**src/rtl/keypad_if.sv**
```systemverilog
// Keypad bus between the raw key/enable source and the debounce encoder.
// master drives the key lines and enable; slave returns the accepted code,
// its valid level and a one-cycle press strobe.
interface keypad_if #(
  parameter int NUM_KEYS = 10,
  parameter int CODE_W   = $clog2(NUM_KEYS)
);
  // No backpressure on this bus. valid is a level that is high while a key is
  // held or releasing; D is stable whenever valid is high. key_strobe pulses
  // once, in the same cycle that valid rises.
  logic                enablen;
  logic [NUM_KEYS-1:0] keypad;
  logic [CODE_W-1:0]   D;
  logic                valid;
  logic                key_strobe;

  modport master (output enablen, keypad, input D, valid, key_strobe);
  modport slave  (input enablen, keypad, output D, valid, key_strobe);
endinterface

```
**src/rtl/keypad_debounce_encoder.sv**
```systemverilog
// Keypad front end: 2-flop synchroniser, priority encoder, debounce FSM and
// one press strobe per accepted key. dbg_state exposes the FSM state.
module keypad_debounce_encoder #(
  parameter int NUM_KEYS        = 10,
  parameter int CODE_W          = $clog2(NUM_KEYS),
  parameter int DEBOUNCE_CYCLES = 4,
  parameter int CNT_W           = $clog2(DEBOUNCE_CYCLES + 1)
) (
  input  logic       clk,
  input  logic       reset,
  keypad_if.slave    kif,
  output logic [1:0] dbg_state
);

  typedef enum logic [1:0] {
    IDLE     = 2'd0,
    DEBOUNCE = 2'd1,
    HELD     = 2'd2,
    RELEASE  = 2'd3
  } state_t;

  localparam logic [CNT_W-1:0] LAST = CNT_W'(DEBOUNCE_CYCLES - 1);

  state_t              state;
  logic [CNT_W-1:0]    cnt;
  logic [NUM_KEYS-1:0] s1, s2;
  logic [CODE_W-1:0]   cand;
  logic [CODE_W-1:0]   code;
  logic                any;

  // Highest pressed index wins, so later iterations override earlier ones.
  always_comb begin
    any  = |s2;
    code = '0;
    for (int i = 0; i < NUM_KEYS; i++) begin
      if (s2[i]) code = CODE_W'(i);
    end
  end

  always_ff @(posedge clk) begin
    if (reset) begin
      s1             <= '0;
      s2             <= '0;
      state          <= IDLE;
      cnt            <= '0;
      cand           <= '0;
      kif.D          <= '0;
      kif.valid      <= 1'b0;
      kif.key_strobe <= 1'b0;
    end else begin
      s1             <= kif.keypad;
      s2             <= s1;
      kif.key_strobe <= 1'b0;
      // Disable parks the FSM but keeps D, so the last accepted digit survives.
      if (kif.enablen) begin
        state     <= IDLE;
        cnt       <= '0;
        kif.valid <= 1'b0;
      end else begin
        case (state)
          IDLE: begin
            kif.valid <= 1'b0;
            if (any) begin
              state <= DEBOUNCE;
              cand  <= code;
              cnt   <= '0;
            end
          end
          DEBOUNCE: begin
            if (!any) begin
              state <= IDLE;
            end else if (code != cand) begin
              cand <= code;
              cnt  <= '0;
            end else if (cnt == LAST) begin
              state          <= HELD;
              kif.D          <= cand;
              kif.valid      <= 1'b1;
              kif.key_strobe <= 1'b1;
            end else begin
              cnt <= cnt + 1'b1;
            end
          end
          HELD: begin
            if (!any) begin
              state <= RELEASE;
              cnt   <= '0;
            end
          end
          RELEASE: begin
            // Keys reappearing here are release bounce: back to HELD, no strobe.
            if (any) begin
              state <= HELD;
            end else if (cnt == LAST) begin
              state     <= IDLE;
              kif.valid <= 1'b0;
            end else begin
              cnt <= cnt + 1'b1;
            end
          end
          default: state <= IDLE;
        endcase
      end
    end
  end

  assign dbg_state = state;

endmodule

```
**src/flat_wrapper.sv**
```systemverilog
// flat-port wrapper written by rule: the top's interface ports become plain ports
module keypad_debounce_encoder_flat 
#(
  parameter int NUM_KEYS        = 10,
  parameter int CODE_W          = $clog2(NUM_KEYS),
  parameter int DEBOUNCE_CYCLES = 4,
  parameter int CNT_W           = $clog2(DEBOUNCE_CYCLES + 1)
)
  (clk, reset, dbg_state, kif_enablen, kif_keypad, kif_D, kif_valid, kif_key_strobe);
  keypad_if #(.NUM_KEYS(NUM_KEYS), .CODE_W(CODE_W)) kif_i ();
  input  logic clk;
  input  logic reset;
  output logic [1:0] dbg_state;
  input wire logic [$bits(kif_i.enablen)-1:0] kif_enablen;
  input wire logic [$bits(kif_i.keypad)-1:0] kif_keypad;
  output wire logic [$bits(kif_i.D)-1:0] kif_D;
  output wire logic [$bits(kif_i.valid)-1:0] kif_valid;
  output wire logic [$bits(kif_i.key_strobe)-1:0] kif_key_strobe;
  assign kif_i.enablen = kif_enablen;
  assign kif_i.keypad = kif_keypad;
  assign kif_D = kif_i.D;
  assign kif_valid = kif_i.valid;
  assign kif_key_strobe = kif_i.key_strobe;
  keypad_debounce_encoder #(.NUM_KEYS(NUM_KEYS), .CODE_W(CODE_W), .DEBOUNCE_CYCLES(DEBOUNCE_CYCLES), .CNT_W(CNT_W)) u_core (.clk(clk), .reset(reset), .kif(kif_i), .dbg_state(dbg_state));
endmodule
```
**config.mk**
```make
export PLATFORM = ihp-sg13g2
export DESIGN_NAME = keypad_debounce_encoder_flat
export DESIGN_NICKNAME = d
export VERILOG_FILES = /design/src/rtl/keypad_if.sv /design/src/rtl/keypad_debounce_encoder.sv /design/src/flat_wrapper.sv
export SDC_FILE = /design/constraint.sdc
export NUM_CORES = 1
export LEC_CHECK = 0
export BUFFER_PORTS_ARGS = -buffer_cell sg13g2_buf_2
export CAP_MARGIN = 20
export CORE_AREA = 22 22 99 102
export CTS_CLUSTER_SIZE = 4
export DETAILED_ROUTE_END_ITERATION = 8
export DIE_AREA = 0 0 121 124
export HOLD_SLACK_MARGIN = 0.06
export PLACE_DENSITY_LB_ADDON = 0.25
export SETUP_SLACK_MARGIN = 0.4
export SLEW_MARGIN = 20
export SYNTH_ARGS = -nofsm -noshare
export SYNTH_HDL_FRONTEND = slang
export SYNTH_SLANG_ARGS = --single-unit
export TNS_END_PERCENT = 10
```
**constraint.sdc**
```tcl
create_clock -name clk -period 1.6 [get_ports clk]
set_input_delay 0.16 -clock clk [delete_from_list [all_inputs] [get_ports clk]]
set_output_delay 0.16 -clock clk [all_outputs]
set_load 0.005 [all_outputs]
```
## Word level (Yosys, flattened, before mapping)

Cells that the tools add are included.
Widths: inputs -> output; s select.

- $add $sub $neg: 1
- Equality and inequality tests: 16
- Muxes and demuxes: 35
- Bitwise operators: 4
- Reductions and logical operators: 11

Operators with widths:

| operator | number |
|---|---|
| $mux 3 | 10 |
| $mux 4 | 5 |
| $mux 2 | 9 |
| $reduce_and 5->1 | 3 |
| $pmux 3 s4 | 1 |
| $ne 2x1->1 const B | 5 |
| $reduce_or 10->1 | 1 |
| $pmux 2 s4 | 1 |
| $pmux 4 s2 | 1 |
| $mux 1 | 7 |
| $ne 2x2->1 const B | 3 |
| $ne 3x3->1 const B | 2 |
| $reduce_and 6->1 | 1 |
| $reduce_or 5->1 | 1 |
| $eq 2x2->1 const B | 2 |
| $ne 4x4->1 | 1 |
| $not 1->1 | 4 |
| $reduce_and 4->1 | 1 |
| $add 3x1->3 const B | 1 |
| $eq 3x2->1 const B | 1 |
| $ne 3x1->1 const B | 1 |
| $pmux 1 s3 | 1 |
| $reduce_bool 3->1 | 1 |
| $eq 2x1->1 const B | 1 |
| other kinds (3) | 3 |

- Flip-flop bits (word level): 35
- Input bits: 13
- Output and inout port bits: 8

## Longest topological paths before layout

Gate-level depths: netlist of the first run.

- Depth in word-level cells: 13
- Mapped depth: 8
- Gate-level depth less buffers: 6

## Least setup slack after synthesis of the first run

OpenSTA, ideal clock, no wires.

- Kind: register to register
- From: reg u_core.s2[9]
- To: reg u_core.cand[3]
- Data arrival time: 1.069 ns
- Slack: 0.393 ns
- Stages on the path, launching flop included: 9
- Path through: dfrbpq_1 nor2_2 nor4_1 a21oi_1 a221oi_1 buf_4 buf_8 nand2_2 a221oi_1

- Cells in the longest elaborated chain, start to end: 4
- Elaborated cells between the ends (all ways): 11

Ends and longest elaborated chain:

| what | RTL line | source |
|---|---|---|
| start, declared | keypad_debounce_encoder.sv:26 | `logic [NUM_KEYS-1:0] s1, s2;` |
| start signal, assigned | keypad_debounce_encoder.sv:43 | `s2 <= '0;` |
| start signal, assigned | keypad_debounce_encoder.sv:52 | `s2 <= s1;` |
| $mux 4 | keypad_debounce_encoder.sv:36 | `if (s2[i]) code = CODE_W'(i);` |
| $ne 4x4->1 or $mux 4 (tied branches) | keypad_debounce_encoder.sv:72 | `end else if (code != cand) begin` |
| $ne 2x1->1 (no source line) or $mux 4 (tied branches) | - |  |
| $reduce_and 5->1 (no source line) or $pmux 4 s2 (tied branches) | - |  |
| end signal, assigned | keypad_debounce_encoder.sv:65 | `cand <= code;` |
| end signal, assigned | keypad_debounce_encoder.sv:73 | `cand <= code;` |
| end, declared | keypad_debounce_encoder.sv:27 | `logic [CODE_W-1:0] cand;` |

Several ways; a longest one is shown, not always the timed one. The select of a mux whose other input is x is not followed.
A chain may end at the register's enable or synchronous reset.

## Final worst setup path of the first run

- From: reg u_core.s2[1]
- To: reg u_core.cnt[0]

- Cells in the longest elaborated chain, start to end: 13
- Elaborated cells between the ends (all ways): 19

Ends and longest elaborated chain:

| what | RTL line | source |
|---|---|---|
| $mux 1 | keypad_debounce_encoder.sv:36 |  |
| $mux 2 (2 in a row) | keypad_debounce_encoder.sv:36 |  |
| $mux 3 (4 in a row) | keypad_debounce_encoder.sv:36 |  |
| $mux 4 (2 in a row) | keypad_debounce_encoder.sv:36 |  |
| $ne 4x4->1 | keypad_debounce_encoder.sv:72 |  |
| $mux 3 | keypad_debounce_encoder.sv:72 |  |
| $mux 3 | keypad_debounce_encoder.sv:70 | `if (!any) begin` |
| $pmux 3 s4 | keypad_debounce_encoder.sv:60 | `case (state)` |
| end signal, assigned | keypad_debounce_encoder.sv:81 | `cnt <= cnt + 1'b1;` |
| end signal, assigned | keypad_debounce_encoder.sv:98 | `cnt <= cnt + 1'b1;` |
| end, declared | keypad_debounce_encoder.sv:25 | `logic [CNT_W-1:0] cnt;` |

Several ways; a longest one is shown, not always the timed one. The select of a mux whose other input is x is not followed.

==> out/metrics.cfg, run 1 <==
[critical_path]
worstRegToRegCells=9
start_kind=register
arrival_ns=1.44
path_buf_inv=3
required_ns=1.70
path_max_fanout=7
worstPathCellList=nor2b_1 > o21ai_1 > mux2_1 > a221oi_1 > buf_2 > buf_1 > buf_1 > a221oi_1 > a21oi_1
max_stage_delay_ns=0.20
end_kind=register
slowest_stage=mux2_1
path_class=register to register
critPathTopFamily=compound AO/OA/AOI/OAI gates
crit_cells=9

[die]
fp.dieW_um=121
core.rowCount=20
dieArea_um2=15000
die_h_um=124
tapCellCount=0
start_util_pct=53.9
io_pins=21
coreArea_um2=5810

[route]
vias=1300
avgViaCountPerCell=5.00
drc=0
wl_metal2_um=2720
dr_wl_metal3_um=1770
postRouteAntennaNets=0
wl_per_cell_um=17.5
drt_first_pass_iters=4
drtIter0Drc=33
dr_wl_metal4_um=57
drt_wl_total_um=4540

[placed_design]
place_hpwl_um=3370
numPortBuffers=20
pre_cts_slack_ns=0.0825
gp_congestion=0.492

[finish]
multi_input_area_um2=1270
regArea_um2=1720
layout_commonest_cell=tiehi
antennaDiodeCount=0
fillers=300
utilization_pct=66.0
layout_common_cells=tiehi, dfrbpq_1, nor2b_1
synthToLayoutAreaGrowth_pct=22.4
layout.nets=270
drive_gt1_share_pct=17.7

[logic_synthesis]
synth_comb_area_leader=simple AND/OR/NAND/NOR gates
yosysUniqueCellTypes=34
synthSimpleGateAreaFrac_pct=24.5
synth_mux_area_share_pct=1.80
synth_largest_area_cell=dfrbpq_1
yosysWarningCount=1
synth-compound-area-share_pct=12.7
ys_seq_area_share_pct=54.8
netlist_area_um2=3130
synthTopCellsByArea=dfrbpq_1, nor2b_1, a21oi_1
ys_ff_latch=35
yosys.area.top_type_share_pct=54.8
synth-xor-area-share_pct=0.928
synth_cells=178
avgSynthCellArea_um2=17.6

[power]
clock_power_share_pct=22.8
p_leak_nw=143
p_int_mw=1.52
switching_share_pct=16.3
power.switching_uw=295
ir_worst_vdd_mv=5.75
power_density_nw_per_um2=473
p_total_mw=1.81
pwr-share-comb_pct=8.9
seq_power_share_pct=68.3

[global_route]
grt_start_max_net_pins=9
metal3_usage_pct=6.22
grt_pass1_wl_um=7390
busiest_layer=Metal2
grt_overflow=0
metal2_usage_pct=12.8
grt.total_usage_pct=4.58
antenna_found_initial=0
first_global_vias=1244
use_metal4_pct=0

[clocking]
cts_buffers=9
cts.path.max_buffers=2
cts_tree=done
clk_latency_ns=0.22
cts_root_buf=buf_4
clock_sinks=35
clk_transition_reported_paths_ns=0.04
cts_max_level=3

[hold_path]
worst_hold_path.num_cells=2
hold_class=primary input to register

[timing]
post-route-period-util_pct=83.7
slew_violations=0
post-route-min-period_ns=1.34
clock_skew_ns=0.00401
max_slew_margin_pct=88.6
setup_viol=0
worstMarginPinSlew_ns=0.287
drv_fanout=0
fmax_ghz=0.746
hold_viol=0
fin_setup_tns_ns=0
layout_setup_ws_ns=0.260
rsz0062_at_grt=yes

[flow_run]
drv_cap=0

[run_status]
status=complete, no violations

## power by group through the flow
stage	clock network (mW)	registers, mW	logic [mW]
2_1_floorplan	0	1.24	0.119
3_3_place_gp	0	1.25	0.136
3_5_place_dp	0	1.25	0.138
4_1_cts	0.429	1.24	0.154
5_1_grt	0.466	1.24	0.177
6_report	0.413	1.24	0.161
## state kept, by name (all words and copies together) (netlist names)
signal	cells
u_core.kif.key_strobe	1
u_core.cnt	3
u_core.cand	4
u_core.s1	10
u_core.kif.valid	1
u_core.dbg_state	2
u_core.kif.D	4
u_core.s2	10
## cells in the mapped netlist, drive strengths merged
| cell type | instances |
|---|---|
| nor2 | 13 |
| nor3 | 4 |
| or2 | 3 |
| a21oi | 16 |
| dfrbpq | 35 |
| xnor2 | 1 |
| and3 | 1 |
| and4 | 1 |
| o21ai | 7 |
| nand2 | 9 |
| xor2 | 1 |
| a221oi | 6 |
| and2 | 3 |
| a21o | 8 |
| mux2 | 3 |
| or4 | 1 |
| inv | 9 |
| nand3 | 8 |
| nand4 | 1 |
| nor2b | 24 |
| tiehi | 1 |
| nand2b | 5 |
| nor4 | 4 |
| nand3b | 3 |
| or3 | 2 |
| buf | 9 |
## timing repair
item / in CTS / in global routing
hold buffers: 0 / 1
resized for setup: 8 / 1
pin swaps: 4 / 4
endpoints found under the setup margin: 14 / 14
setup buffers: 7 / 3
hold endpoints to repair: 0 / 1
## metrics by stage
step	instance area (um2)	instances	hold slack, ns
after floorplan	3390	212	0.246
after global placement	3550	235	0.247
after detailed placement	3550	235	0.249
after CTS	3790	256	0.0756
after global routing	3830	260	0.0615
final	3830	260	0.0850
## worst paths after layout
check,from,to,slack (ns)
max reg2reg,u_core.s2[1]$_SDFF_PP0_,u_core.cnt[0]$_SDFFE_PP0P_,0.26
min,kif_keypad[9],u_core.s1[9]$_SDFF_PP0_,0.09
max,u_core.s2[1]$_SDFF_PP0_,u_core.cnt[0]$_SDFFE_PP0P_,0.26
min reg2reg,u_core.s1[2]$_SDFF_PP0_,u_core.s2[2]$_SDFF_PP0_,0.26
## per-layer routing
layer / vias to the layer above / part of all wire, %
Metal2: 515 / 60
Metal1: 764 / -
Metal3: 21 / 39
Metal4: 0 / 1.3
Metal5: - / 0
## cells by family (layout without fill, tap and decap cells)
logic type,count (synthesis),count (layout)
multiplexers,3,3
AO/OA/AOI/OAI,37,37
XOR/XNOR,2,2
buffers and inverters,18,66
AND/OR/NAND/NOR,82,82
other,1,35
flip-flops,35,35
## final cells by class
cell class / instances / area share [%]
Multi-Input combinational cell: 124 / 33.1
Timing Repair Buffer: 43 / 9.85
Inverter: 9 / 1.33
Tie cell: 35 / 6.63
Clock inverter: 5 / 0.710
Clock buffer: 9 / 3.41
Sequential cell: 35 / 45.0
(Power assumes the default switching activity.)
==> run 2: changes to the inputs <==
--- a/config.mk
+++ b/config.mk
@@ -7,10 +7,10 @@
 export LEC_CHECK = 0
 export BUFFER_PORTS_ARGS = -buffer_cell sg13g2_buf_2
 export CAP_MARGIN = 20
-export CORE_AREA = 22 22 99 102
+export CORE_AREA = 22 22 101 104
 export CTS_CLUSTER_SIZE = 4
 export DETAILED_ROUTE_END_ITERATION = 8
-export DIE_AREA = 0 0 121 124
+export DIE_AREA = 0 0 123 126
 export HOLD_SLACK_MARGIN = 0.06
 export PLACE_DENSITY_LB_ADDON = 0.25
 export SETUP_SLACK_MARGIN = 0.4
==> constraint.sdc (replaced) <==
create_clock -name clk -period 1.1 [get_ports clk]
set_input_delay 0.11 -clock clk [delete_from_list [all_inputs] [get_ports clk]]
set_output_delay 0.11 -clock clk [all_outputs]
set_load 0.005 [all_outputs]
==> run 2 against run 1 <==
- the run now ends with setup timing unresolved
- clock power is 42% higher
- via count grew 14%
- critical path depth rose by 5
- hold slack improved by 0.046 ns
- die area up 3.3%
- setup slack lost 0.48 ns
- design area up 12%
- sequential share of layout area is 4.9 points lower
- largest cell class unchanged
==> out/metrics.cfg, run 2 (synthesis results as in run 1) <==
[run_status]
status=finished with violations  ; was complete, no violations
failed_checks=setup timing

[die]
dieArea_um2=15500  ; was 15000 um2
start_util_pct=50.1  ; was 53.9%
die_h_um=126  ; was 124 um
tapCellCount=0  ; unchanged
coreArea_um2=6250  ; was 5810 um2
core.rowCount=21  ; was 20
io_pins=21  ; unchanged
fp.dieW_um=123  ; was 121 um

[power]
p_int_mw=2.26  ; was 1.52 mW
power.switching_uw=436  ; was 295 uW
switching_share_pct=16.2  ; was 16.3%
clock_power_share_pct=21.9  ; was 22.8%
pwr-share-comb_pct=11.6  ; was 8.9%
ir_worst_vdd_mv=4.68  ; was 5.75 mV
seq_power_share_pct=66.6  ; was 68.3%
p_total_mw=2.69  ; was 1.81 mW
power_density_nw_per_um2=627  ; was 473 nW/um2
p_leak_nw=144  ; was 143 nW

[critical_path]
path_max_fanout=3  ; was 7
arrival_ns=1.42  ; was 1.44 ns
required_ns=1.19  ; was 1.70 ns
end_kind=register  ; unchanged
path_class=register to register  ; unchanged
start_kind=register  ; unchanged

[timing]
post-route-min-period_ns=1.32  ; was 1.34 ns
fin_setup_tns_ns=-2.54  ; was 0 ns
setup_viol=14  ; was 0
hold_viol=0  ; unchanged
max_slew_margin_pct=91.0  ; was 88.6%
slew_violations=0  ; unchanged
fmax_ghz=0.757  ; was 0.746 GHz
drv_fanout=0  ; unchanged
clock_skew_ns=0.00308  ; was 0.00401 ns
rsz0062_at_grt=yes  ; unchanged
timing.hold.ws_ns=0.131  ; was 0.0850 ns
post-route-period-util_pct=120  ; was 83.7%
worstMarginPinSlew_ns=0.226  ; was 0.287 ns
layout_setup_ws_ns=-0.222  ; was 0.260 ns

[clocking]
cts_max_level=3  ; unchanged
cts_tree=done  ; unchanged
cts_root_buf=buf_4  ; unchanged
cts.path.max_buffers=2  ; unchanged
cts_buffers=9  ; unchanged
clk_latency_ns=0.22  ; about the same
clock_sinks=35  ; unchanged
clk_transition_reported_paths_ns=0.04  ; about the same

[finish]
layout_common_cells=buf_1, tiehi, dfrbpq_1  ; was tiehi, dfrbpq_1, nor2b_1
layout_commonest_cell=buf_1  ; was tiehi
final_area_um2=4290  ; was 3830 um2
utilization_pct=68.7  ; was 66.0%
synthToLayoutAreaGrowth_pct=37.2  ; was 22.4%
largestRegisters=u_core.s1: 10 flops, u_core.s2: 10 flops  ; unchanged
layout.nets=315  ; was 270
final_cells=305  ; was 260
drive_gt1_share_pct=17.4  ; was 17.7%
antennaDiodeCount=0  ; unchanged

[route]
wl_per_cell_um=17.6  ; was 17.5 um
drtIter0Drc=40  ; was 33
drt_wl_total_um=5360  ; was 4540 um
postRouteAntennaNets=0  ; unchanged
avgViaCountPerCell=4.85  ; was 5.00
drc=0  ; unchanged
vias=1480  ; was 1300
drt_first_pass_iters=4  ; unchanged

[placed_design]
pre_cts_slack_ns=-0.234  ; was 0.0825 ns
numPortBuffers=20  ; unchanged
place_area_um2=3850  ; was 3550 um2
gp_congestion=0.498  ; was 0.492
dp.cells=272  ; was 235
place_hpwl_um=3890  ; was 3370 um

[global_route]
antenna_found_initial=0  ; unchanged
grt_start_max_net_pins=9  ; unchanged
grt_pass1_wl_um=8760  ; was 7390 um
first_global_vias=1547  ; was 1244
grt.total_usage_pct=5.09  ; was 4.58%
grt_overflow=0  ; unchanged

[hold_path]
hold_class=primary input to register  ; unchanged

[flow_run]
drv_cap=0  ; unchanged

run 2: layer usage:
metal	wire length [um]	share of wire [%]	GRT usage [%]
Metal2	3240	60	14.5
Metal3	1990	37	6.93
Metal4	133	2.5	0
Metal5	0	0	0
run 2: power groups by stage:
stage	Sequential, mW	Clock, mW	Combinational [mW]
2_1_floorplan	1.81	0	0.173
3_3_place_gp	1.81	0	0.259
3_5_place_dp	1.81	0	0.262
4_1_cts	1.79	0.613	0.301
5_1_grt	1.79	0.665	0.342
6_report	1.79	0.588	0.312
run 2: cell type report:
cell class                 instances  area, um2
tie                               35        254
clock inverter                     5       27.2
inverter                           9       50.8
multi-input combinational        124       1270
clock buffer                       9        131
fill                             316       1950
sequential                        35       1720
timing repair buffer              88        838
run 2: path summary, 6_finish.rpt:
path,startpoint,to,slack (ns),depth (start not counted)
worst max-delay path,u_core.s2[5]$_SDFF_PP0_,u_core.kif.key_strobe$_SDFF_PP0_,-0.22,14
worst max register to register,u_core.s2[5]$_SDFF_PP0_,u_core.kif.key_strobe$_SDFF_PP0_,-0.22,14
worst min-delay path,kif_enablen,u_core.dbg_state[1]$_SDFFE_PP0P_,0.13,4
worst min register to register,u_core.s1[4]$_SDFF_PP0_,u_core.s2[4]$_SDFF_PP0_,0.26,1
run 2: repair_timing:
item,in CTS,in global routing
endpoints found under the setup margin,17,17
pin swaps,6,0
cloned,0,0
endpoints found under the hold margin,11,0
gates resized for setup,8,4
setup buffers,8,0
hold buffers,11,0
run 2: critical path, stage by stage (launching register included):
cell and delay (ns):
dfrbpq_2 0.19, buf_1 0.07, nor2_2 0.06, a21oi_2 0.08, nand2b_1 0.12, buf_1 0.09, buf_1 0.08, buf_1 0.07
buf_1 0.06, buf_1 0.07, buf_1 0.07, buf_1 0.06, nand2_1 0.03, nand4_1 0.08, nor2_1 0.07
==> run 3: changes to the inputs <==
--- a/config.mk
+++ b/config.mk
@@ -5,12 +5,13 @@
 export SDC_FILE = /design/constraint.sdc
 export NUM_CORES = 1
 export LEC_CHECK = 0
+export ABC_AREA = 1
 export BUFFER_PORTS_ARGS = -buffer_cell sg13g2_buf_2
 export CAP_MARGIN = 20
-export CORE_AREA = 22 22 101 104
+export CORE_AREA = 22 22 99 102
 export CTS_CLUSTER_SIZE = 4
 export DETAILED_ROUTE_END_ITERATION = 8
-export DIE_AREA = 0 0 123 126
+export DIE_AREA = 0 0 121 124
 export HOLD_SLACK_MARGIN = 0.06
 export PLACE_DENSITY_LB_ADDON = 0.25
 export SETUP_SLACK_MARGIN = 0.4
==> constraint.sdc (replaced) <==
create_clock -name clk -period 1.1 [get_ports clk]
set_input_delay 0.11 -clock clk [delete_from_list [all_inputs] [get_ports clk]]
set_output_delay 0.11 -clock clk [all_outputs]
set_load 0.1 [all_outputs]
==> run 3 against run 2 <==
- via count down 8.5%
- routed wire length shrank 11%
- sequential cell count unchanged
- maximum frequency rose by 8.0%
- clock power grew 9.7%
- clock-buffer cell count grew 2
- largest power group unchanged
- hold slack better by 0.017 ns
- critical path type unchanged
- sequential power is essentially flat
- global-route usage down 0.34 points
- synthesized area is 8.3% lower
- first-iteration DRC count is 50% higher
- total power grew 1.8%
- the flow still finishes with violations (setup timing)
- critical endpoint is now u_core.kif.D[2]$_SDFFE_PP0P_
==> out/metrics.cfg, run 3 <==
[logic_synthesis]
ys_seq_area_share_pct=59.7  ; was 54.8%
synthTopCellsByCount=nand2_1, dfrbpq_1, nor2b_1  ; was dfrbpq_1, nor2b_1, a21oi_1
synth-main-ff-cell=dfrbpq_1  ; unchanged
netlist_area_um2=2870  ; was 3130 um2
avgSynthCellArea_um2=16.3  ; was 17.6 um2
ys_ff_latch=35  ; unchanged
synthTopCellsByArea=dfrbpq_1, nand2_1, nor2b_1  ; was dfrbpq_1, nor2b_1, a21oi_1
yosysWarningCount=1  ; unchanged
post-synth-top-count-cell=nand2_1  ; was dfrbpq_1
yosys.area.top_type_share_pct=59.7  ; was 54.8%
synth_largest_area_cell=dfrbpq_1  ; unchanged
yosysUniqueCellTypes=19  ; was 34
synth_cells=176  ; was 178

[run_status]
status=finished with violations  ; unchanged
failed_checks=setup timing  ; unchanged

[placed_design]
numPortBuffers=20  ; unchanged
place_area_um2=3490  ; was 3850 um2
dp.cells=254  ; was 272
place_hpwl_um=3110  ; was 3890 um
gp_congestion=0.504  ; was 0.498

[route]
wl_metal2_um=2770  ; was 3240 um
drt_wl_total_um=4760  ; was 5360 um
drtIter0Drc=60  ; was 40
wl_per_cell_um=16.2  ; was 17.6 um
drc=0  ; unchanged
drt_first_pass_iters=4  ; unchanged
postRouteAntennaNets=0  ; unchanged
vias=1354  ; was 1480
avgViaCountPerCell=4.61  ; was 4.85
dr_wl_metal3_um=1830  ; was 1990 um
dr_wl_metal4_um=165  ; was 133 um

[critical_path]
cpMostUsedCell=nand3_1  ; was buf_1
max_stage_delay_ns=0.19  ; about the same
worstPathCellList=nor2_2 > buf_1 > nand2_2 > nand2_2 > nand3_1 > nand2_1 > nand3_1 > nor2_2 > buf_8 > nand3_1 > a21oi_2  ; was buf_1 > nor2_2 > a21oi_2 > nand2b_1 > buf_1 > buf_1 > buf_1 > buf_1 > buf_1 > buf_1 > buf_1 > nand2_1 > nand4_1 > nor2_1
path_class=register to register  ; unchanged
required_ns=1.20  ; was 1.19 ns
end_kind=register  ; unchanged
slowest_stage=dfrbpq_2  ; unchanged
arrival_ns=1.33  ; was 1.42 ns
path_max_fanout=5  ; was 3
start_kind=register  ; unchanged

[timing]
fmax_ghz=0.817  ; was 0.757 GHz
post-route-period-util_pct=111  ; was 120%
drv_fanout=0  ; unchanged
hold_viol=0  ; unchanged
slew_violations=0  ; unchanged
post-route-min-period_ns=1.22  ; was 1.32 ns
layout_setup_ws_ns=-0.124  ; was -0.222 ns
clock_skew_ns=0.00691  ; was 0.00308 ns
timing.hold.ws_ns=0.148  ; was 0.131 ns
worstMarginPinSlew_ns=0.216  ; was 0.226 ns
setup_viol=15  ; was 14
max_slew_margin_pct=91.4  ; was 91.0%
rsz0062_at_grt=yes  ; unchanged

[die]
tapCellCount=0  ; unchanged
fp.dieW_um=121  ; was 123 um
coreArea_um2=5810  ; was 6250 um2
dieArea_um2=15000  ; was 15500 um2
io_pins=21  ; unchanged
core.rowCount=20  ; was 21
start_util_pct=49.4  ; was 50.1%
die_h_um=124  ; was 126 um

[finish]
layout.nets=302  ; was 315
fillers=266  ; was 316
layout_common_cells=buf_1, tiehi, nand2_1  ; was buf_1, tiehi, dfrbpq_1
final_area_um2=4150  ; was 4290 um2
drive_gt1_share_pct=22.8  ; was 17.4%
antennaDiodeCount=0  ; unchanged
largestRegisters=u_core.s1: 10 flops, u_core.s2: 10 flops  ; unchanged
final_cells=294  ; was 305
synthToLayoutAreaGrowth_pct=44.6  ; was 37.2%
utilization_pct=71.5  ; was 68.7%
layout_commonest_cell=buf_1  ; unchanged

[clocking]
cts_max_level=3  ; unchanged
clk_latency_ns=0.23  ; was 0.22 ns
cts.path.max_buffers=2  ; unchanged
clock_sinks=35  ; unchanged
cts_tree=done  ; unchanged
cts_root_buf=buf_4  ; unchanged
cts_buffers=9  ; unchanged
clk_transition_reported_paths_ns=0.04  ; about the same

[global_route]
grt_overflow=0  ; unchanged
grt_pass1_wl_um=7570  ; was 8760 um
antenna_found_initial=0  ; unchanged
grt_start_max_net_pins=9  ; unchanged
first_global_vias=1306  ; was 1547
grt.total_usage_pct=4.75  ; was 5.09%

[flow_run]
drv_cap=0  ; unchanged

[power]
p_leak_nw=134  ; was 144 nW
ir_worst_vdd_mv=9.59  ; was 4.68 mV
power_density_nw_per_um2=660  ; was 627 nW/um2

[hold_path]
hold_class=primary input to register  ; unchanged

[run 3: cell types whose count changed in the layout (fill, tap and decap cells not counted), sizes merged, moves of 3 or more]
cell,delta
a21o,-8
nand2,+31
inv,+5
or2,-3
buf,-15
nor4,-3
mux2,-3
a221oi,-6
and2,-3
nor3,-3
nand3,+6
a21oi,-5
[run 3: kinds of logic (layout without fill, tap and decap cells)]
kind of cell,Yosys count,after routing,share of synthesized area [%]
and+or+nand+nor,101,101,29.5
other,1,35,0.253
DFF,35,35,59.7
xor gates and xnor gates,1,1,0.506
AOI/OAI and AO/OA,20,20,6.32
buffers and inverters,18,102,3.67
[run 3: final timing paths]
kind	from	end	slack, ns	cells after the start
worst max register to register	u_core.s2[6]$_SDFF_PP0_	u_core.kif.D[2]$_SDFFE_PP0P_	-0.12	11
worst min-delay path	reset	u_core.s1[1]$_SDFF_PP0_	0.15	3
worst max-delay path	u_core.s2[6]$_SDFF_PP0_	u_core.kif.D[2]$_SDFFE_PP0P_	-0.12	11
worst min register to register	u_core.s1[1]$_SDFF_PP0_	u_core.s2[1]$_SDFF_PP0_	0.26	1
[run 3: where the power goes]
| group | internal, mW | switching (mW) |
|---|---|---|
| sequential | 1.78 | 0.0211 |
| clock | 0.333 | 0.311 |
| combinational | 0.141 | 0.151 |
[run 3: per-layer routing]
metal	track usage (%)	part of all wire, %
Metal2	12.3	58
Metal5	0	0
Metal3	7.09	38
Metal4	0.156	3.5
[run 3: layout make-up]
type                       count  area [um2]  share of cell area [%]
multi-input combinational    122        1120                    26.9
timing repair buffer          72         797                    19.2
clock inverter                 5        27.2                   0.656
tie                           35         254                    6.12
clock buffer                  11         145                    3.50
sequential                    35        1730                    41.7
inverter                      14        81.6                    1.97
[run 3: worst max-delay path, delay by kind of cell (launching register included)]
| family | cells | cell delay, ns |
|---|---|---|
| buffers and inverters | 2 | 0.19 |
| DFF | 1 | 0.19 |
| AOI/OAI and AO/OA | 1 | 0.10 |
| and+or+nand+nor | 8 | 0.60 |
[run 3: repair_timing]
action / 4_1_cts / 5_1_grt
resized for setup: 29 / 12
setup buffers: 12 / 0
pin swaps: 8 / 2
endpoints found under the setup margin: 23 / 23
hold buffers: 12 / 0
hold endpoints to repair: 15 / 0
[run 3: stage by stage]
| stage | setup TNS, ns | power (mW) | setup slack (ns) |
|---|---|---|---|
| 2_1_floorplan | -0.724 | 1.97 | -0.0953 |
| 5_1_grt | -2.86 | 2.85 | -0.232 |
| 3_5_place_dp | -1.26 | 2.05 | -0.123 |
| 3_3_place_gp | -0.992 | 2.04 | -0.131 |
| 6_report | -1.09 | 2.74 | -0.124 |
| 4_1_cts | -0.824 | 2.74 | -0.0890 |
